## config.mk

```make
export PLATFORM = ihp-sg13g2
export DESIGN_NAME = scan_chain_ctrl
export DESIGN_NICKNAME = d
export VERILOG_FILES = /design/src/rtl/scan_chain_ctrl.sv
export SDC_FILE = /design/constraint.sdc
export NUM_CORES = 1
export LEC_CHECK = 0
export ABC_AREA = 1
export BUFFER_PORTS_ARGS = -buffer_cell sg13g2_buf_4
export CAP_MARGIN = 20
export CORE_MARGIN = 18
export CORE_UTILIZATION = 51
export DETAILED_ROUTE_END_ITERATION = 12
export MAX_ROUTING_LAYER = Metal4
export PLACE_DENSITY = 0.84
export SETUP_SLACK_MARGIN = 0.02
export SLEW_MARGIN = 20
export SYNTH_ARGS = -nofsm -noshare
export SYNTH_HDL_FRONTEND = slang
export SYNTH_SLANG_ARGS = --single-unit
```

## constraint.sdc

```tcl
create_clock -name clk_i -period 1.1 [get_ports clk_i]
set_input_delay 0.22 -clock clk_i [delete_from_list [all_inputs] [get_ports clk_i]]
set_output_delay 0.22 -clock clk_i [all_outputs]
set_load 0.01 [all_outputs]
```

## src/rtl/scan_chain_ctrl.sv

```systemverilog
// Scan chain dump/restore sequencer: streams one DUT scan chain out as words
// (recirculating so the dump is non-destructive) or shifts host words back in.
module scan_chain_ctrl #(
    parameter int CHAIN_LEN = 24,
    parameter int WORD_W    = 16
) (
    input  logic              clk_i,
    input  logic              rst_ni,
    input  logic              cmd_valid_i,
    output logic              cmd_ready_o,
    input  logic              cmd_op_i,
    output logic              dut_en_o,
    output logic              scan_en_o,
    output logic              scan_in_o,
    input  logic              scan_out_i,
    output logic              rdata_valid_o,
    input  logic              rdata_ready_i,
    output logic [WORD_W-1:0] rdata_o,
    input  logic              wdata_valid_i,
    output logic              wdata_ready_o,
    input  logic [WORD_W-1:0] wdata_i,
    output logic              busy_o,
    output logic              done_o
);

    localparam int NWORDS    = (CHAIN_LEN + WORD_W - 1) / WORD_W;
    localparam int LAST_BITS = CHAIN_LEN - (NWORDS - 1) * WORD_W;
    localparam int CNT_W     = $clog2(WORD_W + 1);
    localparam int WCNT_W    = $clog2(NWORDS + 1);
    localparam int IDX_W     = (WORD_W > 1) ? $clog2(WORD_W) : 1;

    localparam logic [CNT_W-1:0]  FULL_M1   = CNT_W'(WORD_W - 1);
    localparam logic [CNT_W-1:0]  LAST_M1   = CNT_W'(LAST_BITS - 1);
    localparam logic [WCNT_W-1:0] LAST_WORD = WCNT_W'(NWORDS - 1);

    typedef enum logic [2:0] {
        ST_IDLE,
        ST_LOAD,
        ST_SHIFT,
        ST_EMIT,
        ST_DONE
    } state_t;

    state_t             state_reg, state_next;
    logic               op_reg, op_next;
    logic [WORD_W-1:0]  buf_reg, buf_next;
    logic [CNT_W-1:0]   bit_cnt_reg, bit_cnt_next;
    logic [WCNT_W-1:0]  word_cnt_reg, word_cnt_next;

    logic               last_word;
    logic               last_bit;
    logic [IDX_W-1:0]   bit_idx;

    always_ff @(posedge clk_i or negedge rst_ni) begin
        if (!rst_ni) begin
            state_reg    <= ST_IDLE;
            op_reg       <= 1'b0;
            buf_reg      <= '0;
            bit_cnt_reg  <= '0;
            word_cnt_reg <= '0;
        end else begin
            state_reg    <= state_next;
            op_reg       <= op_next;
            buf_reg      <= buf_next;
            bit_cnt_reg  <= bit_cnt_next;
            word_cnt_reg <= word_cnt_next;
        end
    end

    // The final word may be shorter than WORD_W, so the shift length depends on it
    assign last_word = (word_cnt_reg == LAST_WORD);
    assign last_bit  = last_word ? (bit_cnt_reg == LAST_M1) : (bit_cnt_reg == FULL_M1);
    assign bit_idx   = bit_cnt_reg[IDX_W-1:0];

    assign rdata_o = buf_reg;
    assign busy_o  = (state_reg != ST_IDLE);

    always_comb begin
        state_next    = state_reg;
        op_next       = op_reg;
        buf_next      = buf_reg;
        bit_cnt_next  = bit_cnt_reg;
        word_cnt_next = word_cnt_reg;
        cmd_ready_o   = 1'b0;
        dut_en_o      = 1'b0;
        scan_en_o     = 1'b0;
        scan_in_o     = 1'b0;
        rdata_valid_o = 1'b0;
        wdata_ready_o = 1'b0;
        done_o        = 1'b0;

        case (state_reg)
            ST_IDLE: begin
                cmd_ready_o = 1'b1;
                dut_en_o    = 1'b1;
                if (cmd_valid_i) begin
                    op_next       = cmd_op_i;
                    bit_cnt_next  = '0;
                    word_cnt_next = '0;
                    buf_next      = '0;
                    state_next    = cmd_op_i ? ST_LOAD : ST_SHIFT;
                end
            end
            ST_LOAD: begin
                wdata_ready_o = 1'b1;
                if (wdata_valid_i) begin
                    buf_next   = wdata_i;
                    state_next = ST_SHIFT;
                end
            end
            ST_SHIFT: begin
                scan_en_o = 1'b1;
                if (op_reg) begin
                    scan_in_o = buf_reg[bit_idx];
                end else begin
                    // Head bit goes straight back into the tail so the chain survives the dump
                    scan_in_o         = scan_out_i;
                    buf_next[bit_idx] = scan_out_i;
                end
                if (last_bit) begin
                    bit_cnt_next = '0;
                    if (!op_reg) begin
                        state_next = ST_EMIT;
                    end else if (last_word) begin
                        state_next = ST_DONE;
                    end else begin
                        word_cnt_next = word_cnt_reg + WCNT_W'(1);
                        state_next    = ST_LOAD;
                    end
                end else begin
                    bit_cnt_next = bit_cnt_reg + CNT_W'(1);
                end
            end
            ST_EMIT: begin
                rdata_valid_o = 1'b1;
                if (rdata_ready_i) begin
                    if (last_word) begin
                        state_next = ST_DONE;
                    end else begin
                        word_cnt_next = word_cnt_reg + WCNT_W'(1);
                        buf_next      = '0;
                        state_next    = ST_SHIFT;
                    end
                end
            end
            ST_DONE: begin
                done_o     = 1'b1;
                state_next = ST_IDLE;
            end
            default: begin
                state_next = ST_IDLE;
            end
        endcase
    end

endmodule
```

# --- After elaboration in Yosys (flattened, before gate mapping) ---
# Index checks and enable logic that the tools add are counted.
classes:
  addsub: 2
  order_cmp: 2
  eq_ne: 14
  n_mux: 37
  n_reduce_logical: 11
op_table:
  columns: ["op", "n"]
  rows:
  - ["$mux 16", 5]
  - ["$pmux 16 s4", 1]
  - ["$mux 3", 7]
  - ["$bwmux 16", 1]
  - ["$ne 2x2->1 const B", 7]
  - ["$mux 2", 6]
  - ["$pmux 3 s4", 1]
  - ["$mux 1", 10]
  - ["$mux 5", 2]
  - ["$pmux 5 s2", 1]
  - ["$eq 3x2->1 const B", 2]
  - ["$pmux 2 s3", 1]
  - ["$reduce_and 6->1", 1]
  - ["$reduce_bool 3->1", 2]
  - ["$add 5x1->5 const B", 1]
  - ["$eq 5x3->1 const B", 1]
  - ["$eq 5x4->1 const B", 1]
  - ["$lt 4x5->1 const B", 1]
  - ["$reduce_and 5->1", 1]
  - ["$bmux 1 s4", 1]
  - ["$demux 1 s4", 1]
  - ["$ge 4x1->1 const B", 1]
  - ["$reduce_and 2->1", 2]
  - ["$reduce_and 4->1", 1]
  - ["other kinds (8)", 8]
totals:
  ff_bits: 27
  input_bits: 23
  wordCells: 71

# --- Longest topological paths before layout ---
# Gate-level depths: netlist (run 1).
depth:
  depth_word: 7
  ltp_mapped: 11

# --- Worst setup path after synthesis (run 1) ---
# OpenSTA, ideal clock, no wires.
synth_timing:
  path_kind: "register -> register"
  startpoint: "register state_reg[0]"
  endpoint: "register buf_reg[10], in the netlist rdata_o[10]"
  setup_ns: 0.118
  arrival_time_ns: 1.013
  required_time_ns: 0.982
  setup_slack_ns: -0.031
  stages_incl_launch_ff: 9
  path_buffers: 1
  period_less_slack_ns: 1.131
  path_cell_list: "dfrbpq_1 inv_8 nand3_1 o21ai_1 nor2b_2 nor2b_2 buf_8 nand2_2 nand2_2"
synth_via:
  elab_chain_cells: 3
  word_cells_on_any_way: 12
  classes_between: "eq/ne: 8; mux: 1; reduce/logical: 3"
synth_rtl:
  columns: ["element", "line", "source"]
  rows:
  - ["from (decl)", "44", "state_t state_reg, state_next;"]
  - ["from (signal assigned)", "62", "state_reg <= state_next;"]
  - ["$eq 3x2->1 (tied with other cells)", "92", "case (state_reg)"]
  - ["$reduce_bool 4->1 (no line) / $ne 2x2->1 (equally long branches)", null, null]
  - ["$reduce_and 6->1 (no line)", null, null]
  - ["to (signal assigned)", "64", "buf_reg <= buf_next;"]
  - ["to (decl)", "46", "logic [WORD_W-1:0] buf_reg, buf_next;"]
# Parallel ways exist; a longest one is shown, timed or not.
# A chain may end at the register's enable or synchronous reset.

# --- Worst setup path after layout (run 1) ---
layout_timing:
  startpoint: "register bit_cnt_reg[0]"
  endpoint: "output scan_in_o"
layout_via:
  elab_chain_cells: 4
layout_rtl:
  columns: ["element", "line", "source"]
  rows:
  - ["from (decl)", "47", "logic [CNT_W-1:0] bit_cnt_reg, bit_cnt_next;"]
  - ["from (signal assigned)", "65", "bit_cnt_reg <= bit_cnt_next;"]
  - ["$bmux 1 s4", "114", "scan_in_o = buf_reg[bit_idx];"]
  - ["$mux 1 (implied by the code)", "114", null]
  - ["$mux 1", "113", "if (op_reg) begin"]
  - ["$mux 1", "92", null]
  - ["to (decl)", "14", "output logic scan_in_o,"]
# Every way passes these cells. The select of a mux whose other input is x is not followed.

==> flow_summary.yaml, run 1 <==
setup_path:
  crit_fanout: 6
  required_ns: 0.88
  crit_top_cell: "nand2_1"
  crit_buf_inv: 2
  cpMaxStageDelayCell: "dfrbpq_2"
  cp_top_family: "simple AND/OR/NAND/NOR gates"
  reg2regPathDepth: 10
  critPathCaptureType: "output pin"
  crit_arrival_ns: 1.13
  crit_chain: "inv_2 -> nor2_2 -> nand2_1 -> nand2_1 -> nor2_1 -> nor2_1 -> nor2_1 -> nand2_1 -> nand2_1 -> nand2_1 -> buf_4"
  crit_type: "reg -> out"
  critPathLaunchType: "flop"
  path_depth: 11
  slowest_delay_ns: 0.24
synth:
  synth.distinct_cells: 20
  yosys_warnings: 1
  synthSimpleGateAreaFrac_pct: 42.2
  synthCells: 296
  synth_comb_area_leader: "simple AND/OR/NAND/NOR gates"
  synth.area.mux_share_pct: 0
  syn-cell-area_sq_mm: 0.00359
  syn_nets: 319
  synthXorXnorAreaFrac_pct: 0.808
  synth_compound_area_share_pct: 12.6
  ys_seq_area_share_pct: 36.8
  synth_seq_cells: 27
  syn_avg_cell_area_sq_um: 12.1
sta:
  hold_slack_ns: 0.187
  fmax_mhz: 743
  slew_headroom_pct: 90.5
  setup_violations: 23
  fin_skew_ns: 0.00702
  min_period_ns: 1.35
  setup_slack_ns: -0.247
  drv_fanout: 0
  fin_crit_sh_pct: 122
  tightestPinTransition_ns: 0.238
  rsz0062_at_grt: "true"
  tns_ns: -1.77
  hold_violations: 0
  drv_slew: 0
clock_tree:
  cts_root_buf: "buf_4"
  cts-hold-fix-buffers: 0
  cts_buffers: 5
  cts_num_sinks: 27
  cts_tree: "done"
  insertion_delay_ns: 0.20
  clockBufferDepth: 2
  htreeDepth: 2
  clk_pin_slew_ns: 0.05
route:
  ant_nets: 0
  drc: 0
  routed_via_density: 6.11
  drt_wl_total_microns: 10400
  first_pass_iters: 4
  vias: 2516
  initialDrtViolationCount: 189
  wl_per_cell_microns: 25.3
global_routing:
  grt_overflow_total: 0
  grt_antenna_before_repair: 0
  grt_usage_pct: 11.9
  grt_pass1_wl_microns: 13900
  grt_pass1_vias: 2311
  grt_start_max_net_pins: 9
worst_hold_path:
  hold_path.class: "in -> reg"
  whs_path_depth: 3
power:
  swShare_pct: 39.1
  ir_drop_mv: 15.0
  combPwrFrac_pct: 63.7
  sequentialPowerShare_pct: 30.1
  clkPwrFrac_pct: 6.2
  leakage_nw: 138
  internal_power_mw: 4.05
  power.density_mw_per_mm2: 1250
  p_switching_mw: 2.60
finish:
  area_growth_pct: 48.4
  antenna_cells: 0
  drive_gt1_share_pct: 38.8
  fin_area_sq_mm: 0.00533
  largest_register_ffs: 16
  nNetsFinal: 434
place:
  io_buffers: 46
  dp_hpwl_microns: 6710
  place_congestion: 0.609
  place_area_sq_mm: 0.00456
die:
  start_util_pct: 54.2
  die-area_sq_mm: 0.0144
  dieWidth_microns: 120
  core_area_sq_mm: 0.00663
  taps: 0
  io_pins: 47
  die_h_microns: 120
  row_count: 21
run_status:
  violations: "negative setup slack"
  status: "finished, violations left"
flow_run:
  maxCapViolations: 0
-- tightest hold or removal path: stages --
cell	delay (ns)
buf_4	0.06
nand2_1	0.04
o21ai_1	0.04
-- layer usage --
layer   share of wire (%)  routed length [microns]  vias up  track usage [%]
Metal1                  -                        -     1198                -
Metal2                 52                     5400     1181             22.0
Metal3                 41                     4220      137             13.1
Metal4                7.7                      798        0           0.0994
Metal5                  0                        0        -                -
-- power by group through the flow --
stage	Combinational [mW]	Sequential, mW	Clock [mW]
after global placement	2.70	1.98	0
after CTS	3.17	1.97	0.422
final	4.24	2.00	0.413
after detailed placement	2.78	1.99	0
after global routing	4.53	2.02	0.455
after floorplan	1.68	1.94	0
-- cells in the final DEF (no fill, tap or decap), types with 2 or more instances in the layout --
cell	synthesis	final
inv_2	1	3
dfrbpq_2	0	5
inv_1	17	14
nor2_2	3	12
dfrbpq_1	27	22
buf_4	0	46
nor2b_1	4	3
nand2_2	22	50
inv_4	0	2
xnor2_1	2	2
nor2b_2	2	3
nand3_1	29	29
buf_8	2	18
nand2_1	94	66
a21oi_1	19	17
nor2_1	28	19
o21ai_1	31	31
inv_8	3	3
buf_1	6	47
buf_2	3	12
buf_16	0	3
a21oi_2	0	2
-- cells in the mapped netlist --
library cell / number / area (sq um)
buf_2: 3 / 27.2
o21ai_1: 31 / 281
nand2b_2: 1 / 14.5
buf_1: 6 / 43.5
inv_2: 1 / 7.26
nor3_1: 1 / 9.07
inv_8: 3 / 54.4
dfrbpq_1: 27 / 1320
buf_8: 2 / 47.2
nor2_1: 28 / 203
xnor2_1: 2 / 29.0
a21oi_1: 19 / 172
nand2b_1: 1 / 9.07
inv_1: 17 / 92.5
nor2_2: 3 / 32.7
nand2_2: 22 / 240
nor2b_2: 2 / 25.4
nand2_1: 94 / 682
nor2b_1: 4 / 36.3
nand3_1: 29 / 263
-- cells by family (layout without fill, tap and decap cells) --
group           Yosys count  in the layout
compound gates           50             50
xor+xnor                  2              2
buf+inv                  32            148
simple gates            185            185
flops                    27             27
-- worst paths after layout --
check,start,endpoint,slack [ns]
max,bit_cnt_reg[0]$_DFFE_PN0P_,scan_in_o,-0.25
min,cmd_op_i,op_reg$_DFFE_PN0P_,0.19
max reg2reg,state_reg[2]$_DFFE_PN0P_,rdata_o[15]$_DFFE_PN0P_,-0.11
min reg2reg,word_cnt_reg[1]$_DFFE_PN0P_,word_cnt_reg[1]$_DFFE_PN0P_,0.32
max in group asynchronous,rst_ni,rdata_o[5]$_DFFE_PN0P_,0.56
min in group asynchronous,rst_ni,rdata_o[1]$_DFFE_PN0P_,0.23
-- repair_timing --
action                     4_1_cts  5_1_grt
cloned                           0        0
gates resized for setup         28       51
setup endpoints to repair       27       32
setup buffers                   11       22
pin swaps                        5       22
-- area by class of cell --
type | instances | area (sq um)
clock buffer | 7 | 87.1
clock inverter | 1 | 5.44
fill | 252 | 1300
inverter | 21 | 169
multi-input combinational | 237 | 2150
sequential | 27 | 1330
timing repair buffer | 119 | 1590
-- per-stage QoR --
step	cells	power, mW	util (%)	setup WS, ns
2_1_floorplan	296	3.63	-	0.00901
3_3_place_gp	374	4.69	68.7	-0.0540
3_5_place_dp	374	4.77	68.7	-0.0437
4_1_cts	393	5.56	73.3	-0.181
5_1_grt	412	7.01	80.4	-0.365
6_report	412	6.65	80.4	-0.247
Note: power is estimated with default switching activity, not from simulation.
==> run 2: changes to the inputs <==
--- a/config.mk
+++ b/config.mk
@@ -11,7 +11,6 @@
 export CORE_MARGIN = 18
 export CORE_UTILIZATION = 51
 export DETAILED_ROUTE_END_ITERATION = 12
-export MAX_ROUTING_LAYER = Metal4
 export PLACE_DENSITY = 0.84
 export SETUP_SLACK_MARGIN = 0.02
 export SLEW_MARGIN = 20
==> run 2 against run 1 <==
Compared with the run above:
- the flow still finishes with violations (negative setup slack)
- fmax decreased by 5.6%
- largest power group unchanged
- power decreased by 2.7%
- sequential power about the same
- register-to-register slack about the same
- via count decreased by 0.83%
- clock skew increased by 0.0030 ns
- first-iteration DRC count increased by 44%
- sequential share of layout area increased by 0.38 points
- non-clock buffer count decreased by 3
- largest cell class unchanged
==> flow_summary.yaml, run 2 (synthesis gave the netlist of run 1 again) <==
sta:
  min_period_ns: 1.43
  setup_violations: 20
  hold_violations: 0
  slew_headroom_pct: 91.0
  rsz0062_at_grt: "true"
  fin_crit_sh_pct: 130
  tightestPinTransition_ns: 0.227
  drv_fanout: 0
  setup_slack_ns: -0.326
  fmax_mhz: 701
  fin_skew_ns: 0.00997
  drv_slew: 0
clock_tree:
  clk_pin_slew_ns: 0.06
  cts_tree: "done"
  clockBufferDepth: 2
  cts_num_sinks: 27
  insertion_delay_ns: 0.21
  cts_root_buf: "buf_4"
  htreeDepth: 2
  cts_buffers: 5
finish:
  area_growth_pct: 46.2
  fillers: 272
  nNetsFinal: 431
  multi_input_area_sq_mm: 0.00215
  antenna_cells: 0
  drive_gt1_share_pct: 39.1
  largest_register_ffs: 16
  fin_area_sq_mm: 0.00525
  layout_common_cells: "nand2_1 (64), nand2_2 (52), buf_4 (47), buf_1 (45), o21ai_1 (31)"
  final-seq-area_sq_mm: 0.00133
  layout_commonest_cell: "nand2_1"
setup_path:
  crit_arrival_ns: 1.21
  crit_start: "bit_cnt_reg[0]$_DFFE_PN0P_"
  r2r-start: "state_reg[2]$_DFFE_PN0P_"
  crit_fanout: 6
  crit_type: "reg -> out"
  critPathLaunchType: "flop"
  critPathCaptureType: "output pin"
  required_ns: 0.88
place:
  place_congestion: 0.492
  place_area_sq_mm: 0.00456
  dp_slack_ns: -0.0437
  io_buffers: 46
  dp_hpwl_microns: 6710
flow_run:
  maxCapViolations: 0
route:
  wl_metal3_microns: 4050
  routed_via_density: 6.10
  drt_wl_total_microns: 10300
  drc: 0
  initialDrtViolationCount: 272
  wl_per_cell_microns: 25.2
  vias: 2495
  ant_nets: 0
  route.metal4.wl_microns: 1050
  first_pass_iters: 4
  wl_metal2_microns: 5210
global_routing:
  grt_antenna_before_repair: 0
  grt_usage_pct: 8.53
  grt_start_max_net_pins: 9
  grt_pass1_wl_microns: 13800
  grt_pass1_vias: 2284
  grt_overflow_total: 0
die:
  die-area_sq_mm: 0.0144
  dieWidth_microns: 120
  row_count: 21
  die_h_microns: 120
  taps: 0
  io_pins: 47
  start_util_pct: 54.2
  core_area_sq_mm: 0.00663
power:
  power.density_mw_per_mm2: 1230
  leakage_nw: 137
  ir_drop_mv: 12.4
worst_hold_path:
  worstHoldStart: "cmd_op_i"
  hold_path.class: "in -> reg"
run_status:
  status: "finished, violations left"
  violations: "negative setup slack"
run 2: cell count changes in the layout (fill, tap and decap cells not counted):
| cell | change |
|---|---|
| buf_1 | -2 |
| buf_8 | -2 |
| nand2_1 | -2 |
| nand2_2 | +2 |
| buf_16 | -1 |
| buf_2 | +1 |
| buf_4 | +1 |
| nor2_1 | +1 |
| nor2_2 | -1 |
run 2: path summary, 6_finish.rpt:
check                                              endpoint  slack, ns  depth (start not counted)
worst max-delay path                              scan_in_o      -0.33                         11
worst min-delay path                     op_reg$_DFFE_PN0P_       0.19                          3
worst max register to register      rdata_o[15]$_DFFE_PN0P_      -0.12                         10
worst min register to register  word_cnt_reg[1]$_DFFE_PN0P_       0.32                          2
max in group asynchronous            rdata_o[5]$_DFFE_PN0P_       0.58                          2
min in group asynchronous            rdata_o[1]$_DFFE_PN0P_       0.22                          1
run 2: layer usage:
metal   part of all wire (%)  vias up  track usage, %
Metal5                 0.039        -               0
Metal4                    10        4               0
Metal3                    39      159            13.1
Metal2                    50     1136            22.0
Metal1                     -     1196               -
run 2: critical path: stages, from the launching register on:
cell,delay (ns)
dfrbpq_2,0.23
inv_2,0.05
nor2_2,0.13
nand2_1,0.08
nand2_1,0.05
nor2_1,0.05
nor2_1,0.10
nor2_1,0.05
nand2_1,0.05
nand2_1,0.06
nand2_1,0.05
buf_4,0.10
run 2: repair_timing:
action / CTS / global route
pin swaps: 5 / 24
endpoints found under the hold margin: 0 / 0
resized for setup: 28 / 48
gates cloned: 0 / 0
setup endpoints to repair: 27 / 32
hold buffers: 0 / 0
setup buffers: 11 / 19
run 2: final cells by class:
cell class	instances	area share [%]
flip-flops and latches	27	25.4
repair buffers	116	28.7
clock buffers	7	1.66
clock inverters	1	0.104
inverters	21	3.21
multi-input cells	237	40.9
run 2: through the flow:
stage	util [%]	hold slack, ns	power, mW	TNS (ns)	std cells
finish	79.2	0.193	6.47	-1.75	409
global route	79.2	0.179	6.82	-3.30	409
CTS	73.3	0.181	5.56	-0.296	393
detailed placement	68.7	0.286	4.77	-0.237	374
global placement	68.7	0.280	4.69	-0.0720	374
floorplan	-	0.265	3.63	0	296
run 2: power breakdown:
group	total, mW	internal, mW	switching [mW]
clock	0.425	0.192	0.233
sequential	2.00	1.76	0.244
combinational	4.04	1.96	2.08
==> run 3: changes to the inputs <==
--- a/config.mk
+++ b/config.mk
@@ -12,6 +12,7 @@
 export CORE_UTILIZATION = 51
 export DETAILED_ROUTE_END_ITERATION = 12
 export PLACE_DENSITY = 0.84
+export RECOVER_POWER = 25
 export SETUP_SLACK_MARGIN = 0.02
 export SLEW_MARGIN = 20
 export SYNTH_ARGS = -nofsm -noshare
==> run 3 against run 2 <==
Compared with the run above:
- the flow still finishes with violations (negative setup slack)
- clock power hardly changed
- critical path depth unchanged
- first-iteration DRC count is the same
- clock skew up 0.00072 ns
- register-to-register slack barely moved
- cell area fell by 0.17%
- fmax is 0.26% higher
- die area is the same
- clock-buffer cell count did not move
- highest routed layer unchanged
==> flow_summary.yaml, run 3 (synthesis gave the netlist of run 1 again) <==
die:
  io_pins: 47
  die_h_microns: 120
  core_area_sq_mm: 0.00663
  dieWidth_microns: 120
  start_util_pct: 54.2
  row_count: 21
  taps: 0
  die-area_sq_mm: 0.0144
global_routing:
  grt_overflow_total: 0
  grt_usage_pct: 8.53
  grt_start_max_net_pins: 9
  grt_pass1_wl_microns: 13800
  grt_pass1_vias: 2284
  grt_antenna_before_repair: 0
power:
  ir_drop_mv: 12.4
  clkPwrFrac_pct: 6.6
  leakage_nw: 137
  p_switching_mw: 2.56
  swShare_pct: 39.5
  combPwrFrac_pct: 62.5
  power_mw: 6.47
  internal_power_mw: 3.91
  sequentialPowerShare_pct: 30.9
  power.density_mw_per_mm2: 1230
sta:
  tightestPinTransition_ns: 0.227
  hold_violations: 0
  fmax_mhz: 703
  drv_slew: 0
  rsz0062_at_grt: "true"
  hold_slack_ns: 0.192
  slew_headroom_pct: 90.9
  drv_fanout: 0
  tns_ns: -1.73
  min_period_ns: 1.42
  setup_violations: 20
  fin_crit_sh_pct: 129
  fin_skew_ns: 0.0107
  setup_slack_ns: -0.322
setup_path:
  critPathLaunchType: "flop"
  cp_top_family: "simple AND/OR/NAND/NOR gates"
  critPathCaptureType: "output pin"
  cpMaxStageDelayCell: "dfrbpq_2"
  crit_top_cell: "nand2_1"
  crit_fanout: 6
  crit_type: "reg -> out"
  slowest_delay_ns: 0.23
  crit_arrival_ns: 1.20
  crit_chain: "inv_2 -> nor2_2 -> nand2_1 -> nand2_1 -> nor2_1 -> nor2_1 -> nor2_1 -> nand2_1 -> nand2_1 -> nand2_1 -> buf_4"
  required_ns: 0.88
  crit_buf_inv: 2
clock_tree:
  cts_tree: "done"
  htreeDepth: 2
  clockBufferDepth: 2
  cts_num_sinks: 27
  cts_root_buf: "buf_4"
  insertion_delay_ns: 0.21
  cts_buffers: 5
  clk_pin_slew_ns: 0.05
route:
  wl_metal2_microns: 5140
  vias: 2526
  routed_via_density: 6.18
  route.metal4.wl_microns: 1120
  wl_metal3_microns: 4030
  ant_nets: 0
  drc: 0
  initialDrtViolationCount: 272
  first_pass_iters: 4
  wl_per_cell_microns: 25.2
  drt_wl_total_microns: 10300
flow_run:
  maxCapViolations: 0
finish:
  layout_common_cells: "nand2_1 (64), nand2_2 (52), buf_1 (47), buf_4 (46), o21ai_1 (31)"
  drive_gt1_share_pct: 38.6
  final_cells: 409
  fin_area_sq_mm: 0.00524
  final_core_utilization_pct: 79.1
  nNetsFinal: 431
  largest_register_ffs: 16
  antenna_cells: 0
  area_growth_pct: 45.9
  layout_commonest_cell: "nand2_1"
place:
  dp_cells: 374
  dp_slack_ns: -0.0437
  place_area_sq_mm: 0.00456
  place_congestion: 0.492
  io_buffers: 46
  dp_hpwl_microns: 6710
run_status:
  status: "finished, violations left"
  violations: "negative setup slack"
worst_hold_path:
  hold_path.class: "in -> reg"
==> run 3: cell types whose count changed in the layout (fill, tap and decap cells not counted) <==
cell and delta:
buf_2 -1, buf_4 -1, buf_1 +2
==> run 3: power groups by stage <==
| stage | Clock, mW | Sequential [mW] | Combinational (mW) |
|---|---|---|---|
| floorplan | 0 | 1.94 | 1.68 |
| global placement | 0 | 1.98 | 2.70 |
| detailed placement | 0 | 1.99 | 2.78 |
| CTS | 0.422 | 1.97 | 3.17 |
| global route | 0.467 | 2.02 | 4.33 |
| finish | 0.427 | 2.00 | 4.04 |
==> run 3: final cells by class <==
cell class,count,area [sq um]
multi-input combinational,237,2150
sequential,27,1330
fill,274,1390
timing repair buffer,116,1500
clock inverter,1,5.44
clock buffer,7,87.1
inverter,21,169
==> run 3: tightest hold or removal path, cell delays in order <==
cell	delay, ns
buf_4	0.06
nand2_1	0.04
o21ai_1	0.04
==> run 3: metal layers <==
layer   part of all wire [%]  global-route usage [%]  vias up
Metal5                  0.20                       0        -
Metal4                    11                       0        9
Metal3                    39                    13.1      179
Metal2                    50                    22.0     1143
Metal1                     -                       -     1195
==> run 3: final timing paths <==
path                            slack (ns)                   startpoint  cells past startpoint                           to
max in group asynchronous             0.46                       rst_ni                      2       rdata_o[5]$_DFFE_PN0P_
worst max-delay path                 -0.32   bit_cnt_reg[0]$_DFFE_PN0P_                     11                    scan_in_o
worst min-delay path                  0.19                     cmd_op_i                      3           op_reg$_DFFE_PN0P_
min in group asynchronous             0.34                       rst_ni                      1       rdata_o[1]$_DFFE_PN0P_
worst min register to register        0.32  word_cnt_reg[1]$_DFFE_PN0P_                      2  word_cnt_reg[1]$_DFFE_PN0P_
worst max register to register       -0.12     state_reg[2]$_DFFE_PN0P_                     10      rdata_o[15]$_DFFE_PN0P_
==> run 3: repair_timing <==
action,in CTS,in global routing
hold buffers,0,0
setup buffers,11,19
resized for setup,28,48
endpoints found under the setup margin,27,32
pin swaps,5,24
